==> src/rtl/mem_port_arbiter_if.sv <==
// Bus bundle between the fetch/data requesters, the shared SRAM and mem_port_arbiter.
// The slave modport is the arbiter's view; the master modport is the environment's view.
interface mem_port_arbiter_if;
    logic        inst_req;
    logic [31:0] inst_addr;
    logic [31:0] inst_rdata;
    logic        inst_valid;
    logic        inst_stall;

    logic        data_req;
    logic        data_wr;
    logic [3:0]  data_sel;
    logic [31:0] data_addr;
    logic [31:0] data_wdata;
    logic [31:0] data_rdata;
    logic        data_valid;
    logic        data_stall;

    logic        sram_en;
    logic [3:0]  sram_wen;
    logic [31:0] sram_addr;
    logic [31:0] sram_wdata;
    logic [31:0] sram_rdata;

    modport slave (
        input  inst_req, inst_addr,
        output inst_rdata, inst_valid, inst_stall,
        input  data_req, data_wr, data_sel, data_addr, data_wdata,
        output data_rdata, data_valid, data_stall,
        output sram_en, sram_wen, sram_addr, sram_wdata,
        input  sram_rdata
    );

    modport master (
        output inst_req, inst_addr,
        input  inst_rdata, inst_valid, inst_stall,
        output data_req, data_wr, data_sel, data_addr, data_wdata,
        input  data_rdata, data_valid, data_stall,
        input  sram_en, sram_wen, sram_addr, sram_wdata,
        output sram_rdata
    );
endinterface

==> src/rtl/mem_port_arbiter.sv <==
// Round-robin arbiter sharing one single-cycle SRAM port between instruction fetch and data access.
// Define ARB_RDATA_HOLD_EN to keep each requester's read data stable between its valid pulses.
module mem_port_arbiter (
    input  logic                     clk,
    input  logic                     rst,
    mem_port_arbiter_if.slave        bus,
    output logic [15:0]              conflict_cnt
);

    typedef enum logic [1:0] {IDLE, WAIT_I, WAIT_D} state_t;
    typedef enum logic {OWNER_INST, OWNER_DATA} owner_t;

    state_t state;
    state_t state_nxt;
    owner_t last_grant;
    logic   run;
    logic   inst_elig;
    logic   data_elig;
    logic   grant_inst;
    logic   grant_data;
    logic   conflict;

    // run holds off grants until the first rising edge that sees reset released.
    // NOTE: sequential state uses non-blocking assignments so every flop samples pre-edge values.
    always_ff @(posedge clk or negedge rst) begin
        if (!rst) begin
            state        <= IDLE;
            last_grant   <= OWNER_DATA;
            run          <= 1'b0;
            conflict_cnt <= '0;
        end else begin
            run   <= 1'b1;
            state <= state_nxt;
            if (grant_inst) begin
                last_grant <= OWNER_INST;
            end else if (grant_data) begin
                last_grant <= OWNER_DATA;
            end
            if (conflict && (conflict_cnt != 16'hFFFF)) begin
                conflict_cnt <= conflict_cnt + 16'd1;
            end
        end
    end

    // NOTE: every signal gets a default first so no path through the block can infer a latch.
    always_comb begin
        inst_elig      = 1'b0;
        data_elig      = 1'b0;
        grant_inst     = 1'b0;
        grant_data     = 1'b0;
        conflict       = 1'b0;
        state_nxt      = IDLE;
        bus.sram_en    = 1'b0;
        bus.sram_wen   = 4'b0000;
        bus.sram_addr  = '0;
        bus.sram_wdata = '0;

        // A requester completing this cycle is still presenting its old request.
        inst_elig  = run && bus.inst_req && (state != WAIT_I);
        data_elig  = run && bus.data_req && (state != WAIT_D);
        grant_inst = inst_elig && (!data_elig || (last_grant == OWNER_DATA));
        grant_data = data_elig && !grant_inst;
        conflict   = bus.inst_req && bus.data_req && (grant_inst || grant_data);

        if (grant_inst) begin
            state_nxt     = WAIT_I;
            bus.sram_en   = 1'b1;
            bus.sram_addr = bus.inst_addr;
        end else if (grant_data) begin
            state_nxt      = WAIT_D;
            bus.sram_en    = 1'b1;
            bus.sram_addr  = bus.data_addr;
            bus.sram_wen   = bus.data_wr ? bus.data_sel : 4'b0000;
            bus.sram_wdata = bus.data_wdata;
        end
    end

    assign bus.inst_valid = (state == WAIT_I);
    assign bus.data_valid = (state == WAIT_D);
    assign bus.inst_stall = bus.inst_req && !bus.inst_valid;
    assign bus.data_stall = bus.data_req && !bus.data_valid;

`ifdef ARB_RDATA_HOLD_EN
    logic [31:0] inst_hold;
    logic [31:0] data_hold;

    always_ff @(posedge clk or negedge rst) begin
        if (!rst) begin
            inst_hold <= '0;
            data_hold <= '0;
        end else begin
            if (bus.inst_valid) begin
                inst_hold <= bus.sram_rdata;
            end
            if (bus.data_valid) begin
                data_hold <= bus.sram_rdata;
            end
        end
    end

    // The live SRAM word is forwarded during the valid cycle so hold mode adds no latency.
    assign bus.inst_rdata = bus.inst_valid ? bus.sram_rdata : inst_hold;
    assign bus.data_rdata = bus.data_valid ? bus.sram_rdata : data_hold;
`else
    assign bus.inst_rdata = bus.inst_valid ? bus.sram_rdata : '0;
    assign bus.data_rdata = bus.data_valid ? bus.sram_rdata : '0;
`endif

endmodule
==> src/flat_wrapper.sv <==
// flat-port wrapper written by rule: the top's interface ports become plain ports
module mem_port_arbiter_flat 
  (clk, rst, conflict_cnt, bus_inst_req, bus_inst_addr, bus_inst_rdata, bus_inst_valid, bus_inst_stall, bus_data_req, bus_data_wr, bus_data_sel, bus_data_addr, bus_data_wdata, bus_data_rdata, bus_data_valid, bus_data_stall, bus_sram_en, bus_sram_wen, bus_sram_addr, bus_sram_wdata, bus_sram_rdata);
  mem_port_arbiter_if bus_i ();
  input  logic clk;
  input  logic rst;
  output logic [15:0] conflict_cnt;
  input wire logic [$bits(bus_i.inst_req)-1:0] bus_inst_req;
  input wire logic [$bits(bus_i.inst_addr)-1:0] bus_inst_addr;
  output wire logic [$bits(bus_i.inst_rdata)-1:0] bus_inst_rdata;
  output wire logic [$bits(bus_i.inst_valid)-1:0] bus_inst_valid;
  output wire logic [$bits(bus_i.inst_stall)-1:0] bus_inst_stall;
  input wire logic [$bits(bus_i.data_req)-1:0] bus_data_req;
  input wire logic [$bits(bus_i.data_wr)-1:0] bus_data_wr;
  input wire logic [$bits(bus_i.data_sel)-1:0] bus_data_sel;
  input wire logic [$bits(bus_i.data_addr)-1:0] bus_data_addr;
  input wire logic [$bits(bus_i.data_wdata)-1:0] bus_data_wdata;
  output wire logic [$bits(bus_i.data_rdata)-1:0] bus_data_rdata;
  output wire logic [$bits(bus_i.data_valid)-1:0] bus_data_valid;
  output wire logic [$bits(bus_i.data_stall)-1:0] bus_data_stall;
  output wire logic [$bits(bus_i.sram_en)-1:0] bus_sram_en;
  output wire logic [$bits(bus_i.sram_wen)-1:0] bus_sram_wen;
  output wire logic [$bits(bus_i.sram_addr)-1:0] bus_sram_addr;
  output wire logic [$bits(bus_i.sram_wdata)-1:0] bus_sram_wdata;
  input wire logic [$bits(bus_i.sram_rdata)-1:0] bus_sram_rdata;
  assign bus_i.inst_req = bus_inst_req;
  assign bus_i.inst_addr = bus_inst_addr;
  assign bus_inst_rdata = bus_i.inst_rdata;
  assign bus_inst_valid = bus_i.inst_valid;
  assign bus_inst_stall = bus_i.inst_stall;
  assign bus_i.data_req = bus_data_req;
  assign bus_i.data_wr = bus_data_wr;
  assign bus_i.data_sel = bus_data_sel;
  assign bus_i.data_addr = bus_data_addr;
  assign bus_i.data_wdata = bus_data_wdata;
  assign bus_data_rdata = bus_i.data_rdata;
  assign bus_data_valid = bus_i.data_valid;
  assign bus_data_stall = bus_i.data_stall;
  assign bus_sram_en = bus_i.sram_en;
  assign bus_sram_wen = bus_i.sram_wen;
  assign bus_sram_addr = bus_i.sram_addr;
  assign bus_sram_wdata = bus_i.sram_wdata;
  assign bus_i.sram_rdata = bus_sram_rdata;
  mem_port_arbiter u_core (.clk(clk), .rst(rst), .bus(bus_i), .conflict_cnt(conflict_cnt));
endmodule
==> config.mk <==
export PLATFORM = asap7
export DESIGN_NAME = mem_port_arbiter_flat
export DESIGN_NICKNAME = d
export VERILOG_FILES = /design/src/rtl/mem_port_arbiter_if.sv /design/src/rtl/mem_port_arbiter.sv /design/src/flat_wrapper.sv
export SDC_FILE = /design/constraint.sdc
export NUM_CORES = 1
export LEC_CHECK = 0
export ABC_AREA = 1
export BUFFER_PORTS_ARGS = -buffer_cell BUFx2_ASAP7_75t_R
export CELL_PAD_IN_SITES_DETAIL_PLACEMENT = 1
export CELL_PAD_IN_SITES_GLOBAL_PLACEMENT = 1
export CORE_MARGIN = 1
export CORE_UTILIZATION = 28
export CORNER = TC
export DETAILED_ROUTE_END_ITERATION = 8
export GPL_TIMING_DRIVEN = 0
export HOLD_SLACK_MARGIN = 2.0
export PLACE_DENSITY_LB_ADDON = 0.1
export SYNTH_ARGS = -nofsm -noshare
export SYNTH_HDL_FRONTEND = slang
export SYNTH_SLANG_ARGS = --single-unit
==> constraint.sdc <==
# times in ps, capacitances in fF
create_clock -name clk -period 430 [get_ports clk]
set_clock_uncertainty 20 [all_clocks]
set_input_delay 21.5 -clock clk [delete_from_list [all_inputs] [get_ports clk]]
set_output_delay 21.5 -clock clk [all_outputs]
set_load 2 [all_outputs]
# Yosys cells after proc, flatten, opt, wreduce, memory -nomap -nowiden
# Index checks and enable logic that the tools add are counted.
# op_classes
add_sub_neg	1
n_eq_ne	5
mux	15
n_reduce_logical	18
# ops
op	n
$mux 32	6
$add 16x1->16 const B	1
$ne 16x16->1 const B	1
$mux 4	3
$logic_and 1x1->1	11
$logic_not 1->1	4
$mux 1	4
$mux 2	2
$eq 2x1->1 const B	1
$eq 2x2->1 const B	1
$logic_or 1x1->1	2
$ne 2x1->1 const B	1
$ne 2x2->1 const B	1
$reduce_bool 2->1	1
# word_totals
reg_bits	20
input_bits	137
out_inout_bits	153
elab_cells	43

# Logic depth before layout (Yosys ltp)
# Gate-level depths: netlist of run 1.
# logic_depth
depth_word	10
ltp_mapped	9
ltp_nobuf	8

# Least setup slack after synthesis of run 1
# No wires, ideal clock.
# synth_timing
path_kind	reg-to-output
startpoint	register u_core.state[0]
endpoint	output port bus_sram_addr[10]
arrival_ps	263.3
slack_ps	125.2
path_stages_with_launch	10
path_buffers	2
cell_sequence	DFFASRHQNx1 > INVx3 > NOR2x2 > NOR2x2 > NAND2x2 > NAND2x2 > BUFx6f > BUFx6f > NOR2x1 > AO21x2
# synth_via
elab_chain_cells	9
elab_cells_between_ends	11
classes_between	eq/ne (2); mux (2); reduce/logical (7)
# synth_rtl
item	line_no	rtl
from (decl)	mem_port_arbiter.sv:13	state_t state;
from (signal assigned)	mem_port_arbiter.sv:33	state <= state_nxt;
$ne 2x2->1	mem_port_arbiter.sv:60	data_elig = run && bus.data_req && (state != WAIT_D);
$logic_and 1x1->1	mem_port_arbiter.sv:60	
$logic_not 1->1	mem_port_arbiter.sv:61	grant_inst = inst_elig && (!data_elig || (last_grant == OWNER_DATA));
$logic_or 1x1->1	mem_port_arbiter.sv:61	
$logic_and 1x1->1	mem_port_arbiter.sv:61	
$logic_not 1->1	mem_port_arbiter.sv:62	grant_data = data_elig && !grant_inst;
$logic_and 1x1->1	mem_port_arbiter.sv:62	
$mux 32	mem_port_arbiter.sv:69	end else if (grant_data) begin
$mux 32 *	mem_port_arbiter.sv:65	if (grant_inst) begin
to (decl)	flat_wrapper.sv:23	output wire logic [$bits(bus_i.sram_addr)-1:0] bus_sram_addr;
# Mark *: on every way between the ends. The rest lies on a longest branch, timed or not.

# Worst setup path after layout of run 1
# layout_timing
startpoint	register u_core.state[0]
endpoint	output port bus_sram_addr[16]
# The elaborated chain is that of the path after synthesis.

==> summary.txt, run 1 <==
Synth
  • Mean post-synth cell area: roughly 0.11 um^2
  • Cells after synthesis: 368
  • Register bit count reported by yosys: 20
  • Synth Cell Area: around 39 um^2
  • Unique cell type count in the Yosys netlist: 26
  • Synth warn: 1
  • Seq/Total Area, Yosys: between 10% and 20%

Placed design
  • Hpwl dp: 1330 um
  • Number of port buffers: between 200 and 300
  • Routability cong.: around 0.57

STA
  • Hold_ws: between 4 and 5 ps
  • RSZ-0062 raised after global routing: false
  • Min Tclk post-route: around 410 ps
  • Fin. max-slew vios: 0
  • Setup violators final: 0
  • Worst slew pin tran: approximately 100 ps
  • Final TNS setup: 0 ps
  • Max frequency: around 2500 MHz
  • Share of the clock period used by the worst path: 94.6%
  • Worst slew margin: about two thirds
  • Endpoints failing hold: 0

Power and ir drop
  • VDD IR max: between 1500 and 2000 uV
  • PnR Total Power: approximately 240 uW
  • LEAKAGE: 0.0608 uW
  • Pwr dens: about 3800 nW/um^2

Critical path
  • Crit Path Max Fanout: 10
  • Setup CP Type: flip-flop to output port
  • Endpoint class of the critical path: output port
  • Most used cell, CP: NAND2x2
  • Critical Path RT: a little under 400 ps
  • Setup crit start kind: flip-flop
  • Slowest cell delay on critical path: just over 80 ps
  • CP Cell Sequence: INVx3, NAND2x1, AND3x1, NAND2x2, NAND2x2, INVx4, BUFx4f, AO21x2, BUFx2
  • Delay-heaviest family, CP: simple AND/OR/NAND/NOR gates
  • Crit path DAT: 365 ps
  • Crit path max-delay cell type: DFFASRHQNx1
  • Crit path buf inv count: 4

Final layout
  • Fin util: a little under half
  • Commonest non-fill, non-tap cell in the layout: BUFx2
  • P&R area growth vs syn: 64.2%
  • Commonest non-fill, non-tap cells in the layout: 309 x BUFx2, 102 x AND3x1, 58 x INVx1
  • Final #Nets: roughly 800
  • Antenna fix cells: 0
  • Share of layout cells above drive strength 1: 56.1%

Clocking
  • H-tree depth: 1
  • Buffer depth of the longest clock path: 2
  • Clk Latency, worst-skew pair: roughly 52 ps
  • Clk root buf: BUFx4
  • Sink Count: 20
  • CTS tree: built
  • Post-CTS setup buffers: 0
  • Clock slew at reported path FFs: around 22 ps
  • CTS Buf Count: 3

Routing
  • First-pass DRT Iterations: 3
  • Final ANT Viol Nets: 0
  • DRT iter0 DRCs: 84
  • Via total after detailed routing: about 4500
  • Vias per cell: a little under 6
  • Routed len/inst: about 2 um
  • Routed wire length: 1520 um
  • Drt drc: 0

Floorplan
  • Core Area: around 140 um^2
  • Die width: about 14 um
  • Die area: ~190 um^2
  • # IOs: 290
  • Site Rows: between 40 and 50
  • Starting Density: between 20 and 30%
  • DIE HEIGHT: around 14 um

Hold path
  • Worst hold-check path type: input port to asynchronous set/reset pin

GRT
  • Largest net degree at the start of global routing: 21
  • First-pass GRT wire length: 2330 um
  • Grt ovf: 0
  • GRT Resource Usage Total: a little under a tenth
  • Vias in the first global route: 4538

Flow run
  • Max-Cap Viols: 0

Outcome
  • Status: complete, no violations
final timing paths:
path	endpoint	startpoint	depth (start not counted)	slack, ps
worst min register to register	u_core.conflict_cnt[15]$_DFFE_PN0P_	u_core.conflict_cnt[15]$_DFFE_PN0P_	1	35
max in group asynchronous	u_core.last_grant$_DFFE_PN1P_	rst	4	328
worst max register to register	u_core.conflict_cnt[11]$_DFFE_PN0P_	u_core.conflict_cnt[0]$_DFFE_PN0P_	7	103
min in group clk	u_core.conflict_cnt[9]$_DFFE_PN0P_	bus_data_req	5	8
worst max-delay path	bus_sram_addr[16]	u_core.state[0]$_DFF_PN0_	9	23
worst min-delay path	u_core.conflict_cnt[14]$_DFFE_PN0P_	rst	4	4
synth_stat cells, drive strengths merged:
cell type | number | area (um^2)
NAND3 | 2 | 0.452
AND3 | 102 | 8.92
NOR3 | 6 | 1.09
XNOR2 | 1 | 0.160
OAI21 | 31 | 3.62
NOR2 | 47 | 4.29
AOI21 | 1 | 0.117
TIEHI | 1 | 0.0437
NAND2 | 16 | 1.63
AND2 | 4 | 0.350
INV | 62 | 2.81
XOR2 | 14 | 2.25
BUF | 29 | 2.67
AO21 | 32 | 3.19
DFFASRHQN | 20 | 7.58
repair_timing:
item	CTS	global route
hold endpoints to repair	20	0
gates resized for setup	0	0
hold buffers	3	0
metal layers:
| layer | routed length [um] | up-vias | GRT usage (%) |
|---|---|---|---|
| M7 | 0 | - | 0 |
| M4 | 178 | 155 | 4.62 |
| M2 | 538 | 2193 | 19.1 |
| M5 | 147 | 0 | 5.16 |
| M6 | 0 | 0 | 0 |
| M3 | 653 | 361 | 17.1 |
| M1 | - | 1794 | - |
power breakdown:
part	switching [uW]	leakage, uW	internal, uW
Combinational	75.6	0.0571	74.7
Sequential	8.50	0.00307	45.5
Clock	17.7	0.000597	20.4
Total	102	0.0608	141
area by class of cell:
class | instances | area (um^2)
Timing Repair Buffer | 292 | 21.3
Clock buffer | 4 | 0.481
Buffer | 29 | 2.67
Tap cell | 86 | 2.51
Tie cell | 21 | 0.919
Fill cell | 1138 | 72.3
Inverter | 62 | 2.81
Multi-Input combinational cell | 256 | 26.1
Sequential cell | 20 | 7.58
sequential cells by signal, summed over array words and instances, names as in the netlist:
signal,cells
u_core.conflict_cnt,16
u_core.last_grant,1
u_core.run,1
u_core.state,2
tightest hold or removal path: cells and delay by family:
family	cells	cell delay, ps
buffers and inverters	4	91
metrics by stage:
stage | area [um^2] | std cells | setup WS, ps
6_report | 64.3 | 770 | 23.1
5_1_grt | 64.3 | 770 | 5.81
4_1_cts | 64.3 | 770 | 18.5
3_5_place_dp | 63.6 | 763 | 80.8
3_3_place_gp | 63.6 | 763 | 83.1
2_1_floorplan | 40.1 | 388 | 125
cells by family (layout without fill, tap and decap cells):
group                     after synthesis  count (layout)  share of synthesized area, %
xor gates and xnor gates               15              15                          6.14
AOI/OAI and AO/OA                      64              64                          17.7
other                                   1              21                         0.112
and+or+nand+nor                       177             177                          42.7
DFF                                    20              20                          19.4
buffers and inverters                  91             387                          14.0
Power figures use the tool's default switching activity.
==> run 2, diff against run 1 <==
--- a/config.mk
+++ b/config.mk
@@ -6,16 +6,17 @@
 export NUM_CORES = 1
 export LEC_CHECK = 0
 export ABC_AREA = 1
-export BUFFER_PORTS_ARGS = -buffer_cell BUFx2_ASAP7_75t_R
+export CAP_MARGIN = 20
 export CELL_PAD_IN_SITES_DETAIL_PLACEMENT = 1
 export CELL_PAD_IN_SITES_GLOBAL_PLACEMENT = 1
 export CORE_MARGIN = 1
-export CORE_UTILIZATION = 28
+export CORE_UTILIZATION = 46
 export CORNER = TC
 export DETAILED_ROUTE_END_ITERATION = 8
+export DONT_BUFFER_PORTS = 1
 export GPL_TIMING_DRIVEN = 0
 export HOLD_SLACK_MARGIN = 2.0
-export PLACE_DENSITY_LB_ADDON = 0.1
+export PLACE_DENSITY_LB_ADDON = 0.12
 export SYNTH_ARGS = -nofsm -noshare
 export SYNTH_HDL_FRONTEND = slang
 export SYNTH_SLANG_ARGS = --single-unit
==> run 2 against run 1 <==
Sequential power hardly changed. Routed wire length is 19% lower. Combinational power is 31% lower. Die area is 34% lower. Cell count is 40% lower. Global-route usage is 1.7 points higher. Sequential share of layout area is 5.9 points higher. Maximum frequency is 5.4% higher. Sequential cell count stayed put. Largest cell class unchanged.
==> summary.txt, run 2 (synthesis gave the netlist of run 1 again) <==
Outcome
  • Status: complete, no violations

STA
  • Min Tclk post-route: approximately 390 ps
  • Endpoints failing hold: 0
  • Worst slew margin: between 70 and 80%
  • RSZ-0062 raised after global routing: false
  • Fin. max-slew vios: 0
  • Max frequency: around 2600 MHz
  • Worst slew pin tran: 89.4 ps
  • Final TNS setup: 0 ps
  • Setup violators final: 0
  • Share of the clock period used by the worst path: between 80% and 90%

Power and ir drop
  • LEAKAGE: 0.0346 uW
  • VDD IR max: 1040 uV
  • Pwr dens: between 4000 and 5000 nW/um^2
  • PnR Total Power: 189 uW

Floorplan
  • Die width: between 10 and 15 um
  • Site Rows: 33
  • Starting Density: 47.9%
  • # IOs: just under 300
  • Core Area: slightly above 80 um^2
  • Die area: ~130 um^2
  • DIE HEIGHT: 11.2 um

Critical path
  • Critical Path RT: a little under 400 ps
  • Crit path DAT: 345 ps
  • CP Cell Sequence: INVx3, NAND2x1, AND3x1, NAND2x2, NAND2x2, INVx4, BUFx4f, AO21x2
  • Setup CP Type: flip-flop to output port
  • Slowest cell delay on critical path: 85 ps
  • Crit path max-delay cell type: DFFASRHQNx1
  • Most used cell, CP: NAND2x2
  • Crit Path Max Fanout: 10
  • Setup crit start kind: flip-flop
  • Endpoint class of the critical path: output port

Placed design
  • Number of port buffers: 0
  • Hpwl dp: 1080 um
  • Routability cong.: between 0.6 and 0.7
  • Placed cell count: 454
  • Area after DPL: 42.0 um^2

Routing
  • Final ANT Viol Nets: 0
  • Routed len/inst: roughly 2.7 um
  • DRT iter0 DRCs: 46
  • Wl on M2: 323 um
  • Routed wire length: 1240 um
  • Top routing layer in use: M5
  • Via total after detailed routing: approximately 3400
  • Vias per cell: around 7.2
  • Routed M4 length: around 290 um
  • M3 WL post-DR: around 490 um
  • Drt drc: 0
  • First-pass DRT Iterations: 3

GRT
  • First-pass GRT wire length: 1760 um
  • GRT Resource Usage Total: around 11%
  • Grt ovf: 0
  • Largest net degree at the start of global routing: 21
  • Vias in the first global route: approximately 3400

Clocking
  • CTS tree: built
  • CTS Buf Count: 3
  • Clock slew at reported path FFs: ~35 ps
  • Post-CTS Resized: 0
  • Buffer depth of the longest clock path: 2
  • Clk Latency, worst-skew pair: slightly below 50 ps
  • H-tree depth: 1
  • Clk root buf: BUFx2
  • Sink Count: 20

Final layout
  • Biggest register: u_core.conflict_cnt
  • Share of layout cells above drive strength 1: between 20% and 30%
  • Antenna fix cells: 0
  • Fin util: around 52%
  • Commonest non-fill, non-tap cell in the layout: AND3x1
  • Max reg flops: 16
  • Design area: around 43 um^2
  • Biggest regs: u_core.conflict_cnt (16), u_core.state (2)
  • Commonest non-fill, non-tap cells in the layout: 102 x AND3x1, 58 x INVx1, 44 x NOR2x1
  • Final #Nets: 536
  • Final cell count without fillers: around 460
  • P&R area growth vs syn: 9.27%

Flow run
  • Max-Cap Viols: 0

Hold path
  • Worst hold-check path type: input port to flip-flop
==> run 2: stage by stage <==
stage | hold WS (ps) | setup WS (ps)
3_5_place_dp | -21.8 | 98.2
6_report | 3.86 | 43.8
2_1_floorplan | -25.2 | 125
4_1_cts | 4.11 | 41.2
5_1_grt | 4.75 | 26.4
3_3_place_gp | -22.4 | 103
==> run 2: path summary, 6_finish.rpt <==
kind                            depth (start not counted)                             endpoint                                 from  slack (ps)
worst max-delay path                                    8                    bus_sram_addr[19]            u_core.state[0]$_DFF_PN0_          44
worst min-delay path                                    5  u_core.conflict_cnt[15]$_DFFE_PN0P_                         bus_inst_req           4
worst max register to register                          7  u_core.conflict_cnt[13]$_DFFE_PN0P_   u_core.conflict_cnt[0]$_DFFE_PN0P_          98
worst min register to register                          1  u_core.conflict_cnt[15]$_DFFE_PN0P_  u_core.conflict_cnt[15]$_DFFE_PN0P_          35
max in group asynchronous                               4        u_core.last_grant$_DFFE_PN1P_                                  rst         332
min in group asynchronous                               4  u_core.conflict_cnt[10]$_DFFE_PN0P_                                  rst           7
==> run 2: worst max-delay path: cells and delay by family, from the launching register on <==
family,cells,cell delay [ps]
simple gates,4,107
buf+inv,3,70
compound gates,1,31
flops,1,85
==> run 2: layout make-up <==
| type | count | area [um^2] |
|---|---|---|
| Fill cell | 660 | 39.0 |
| Multi-Input combinational cell | 256 | 26.1 |
| Sequential cell | 20 | 7.58 |
| Inverter | 62 | 2.81 |
| Buffer | 29 | 2.67 |
| Tap cell | 66 | 1.92 |
| Tie cell | 21 | 0.919 |
| Timing Repair Buffer | 6 | 0.437 |
| Clock buffer | 4 | 0.394 |
==> run 2: timing repair <==
action / CTS / global route
hold endpoints to repair: 25 / 0
hold buffers: 6 / 0
setup buffers: 0 / 0
==> run 2: routing by layer <==
layer	GRT usage, %	vias up
M5	5.73	0
M6	0	0
M4	10.7	164
M7	0	-
M3	19.9	374
M1	-	1222
M2	18.5	1597
==> run 2: where the power goes <==
part / internal [uW] / switching [uW] / leakage (uW)
clock network: 15.0 / 17.8 / 0.000443
logic: 39.6 / 63.1 / 0.0311
registers: 45.3 / 8.62 / 0.00307
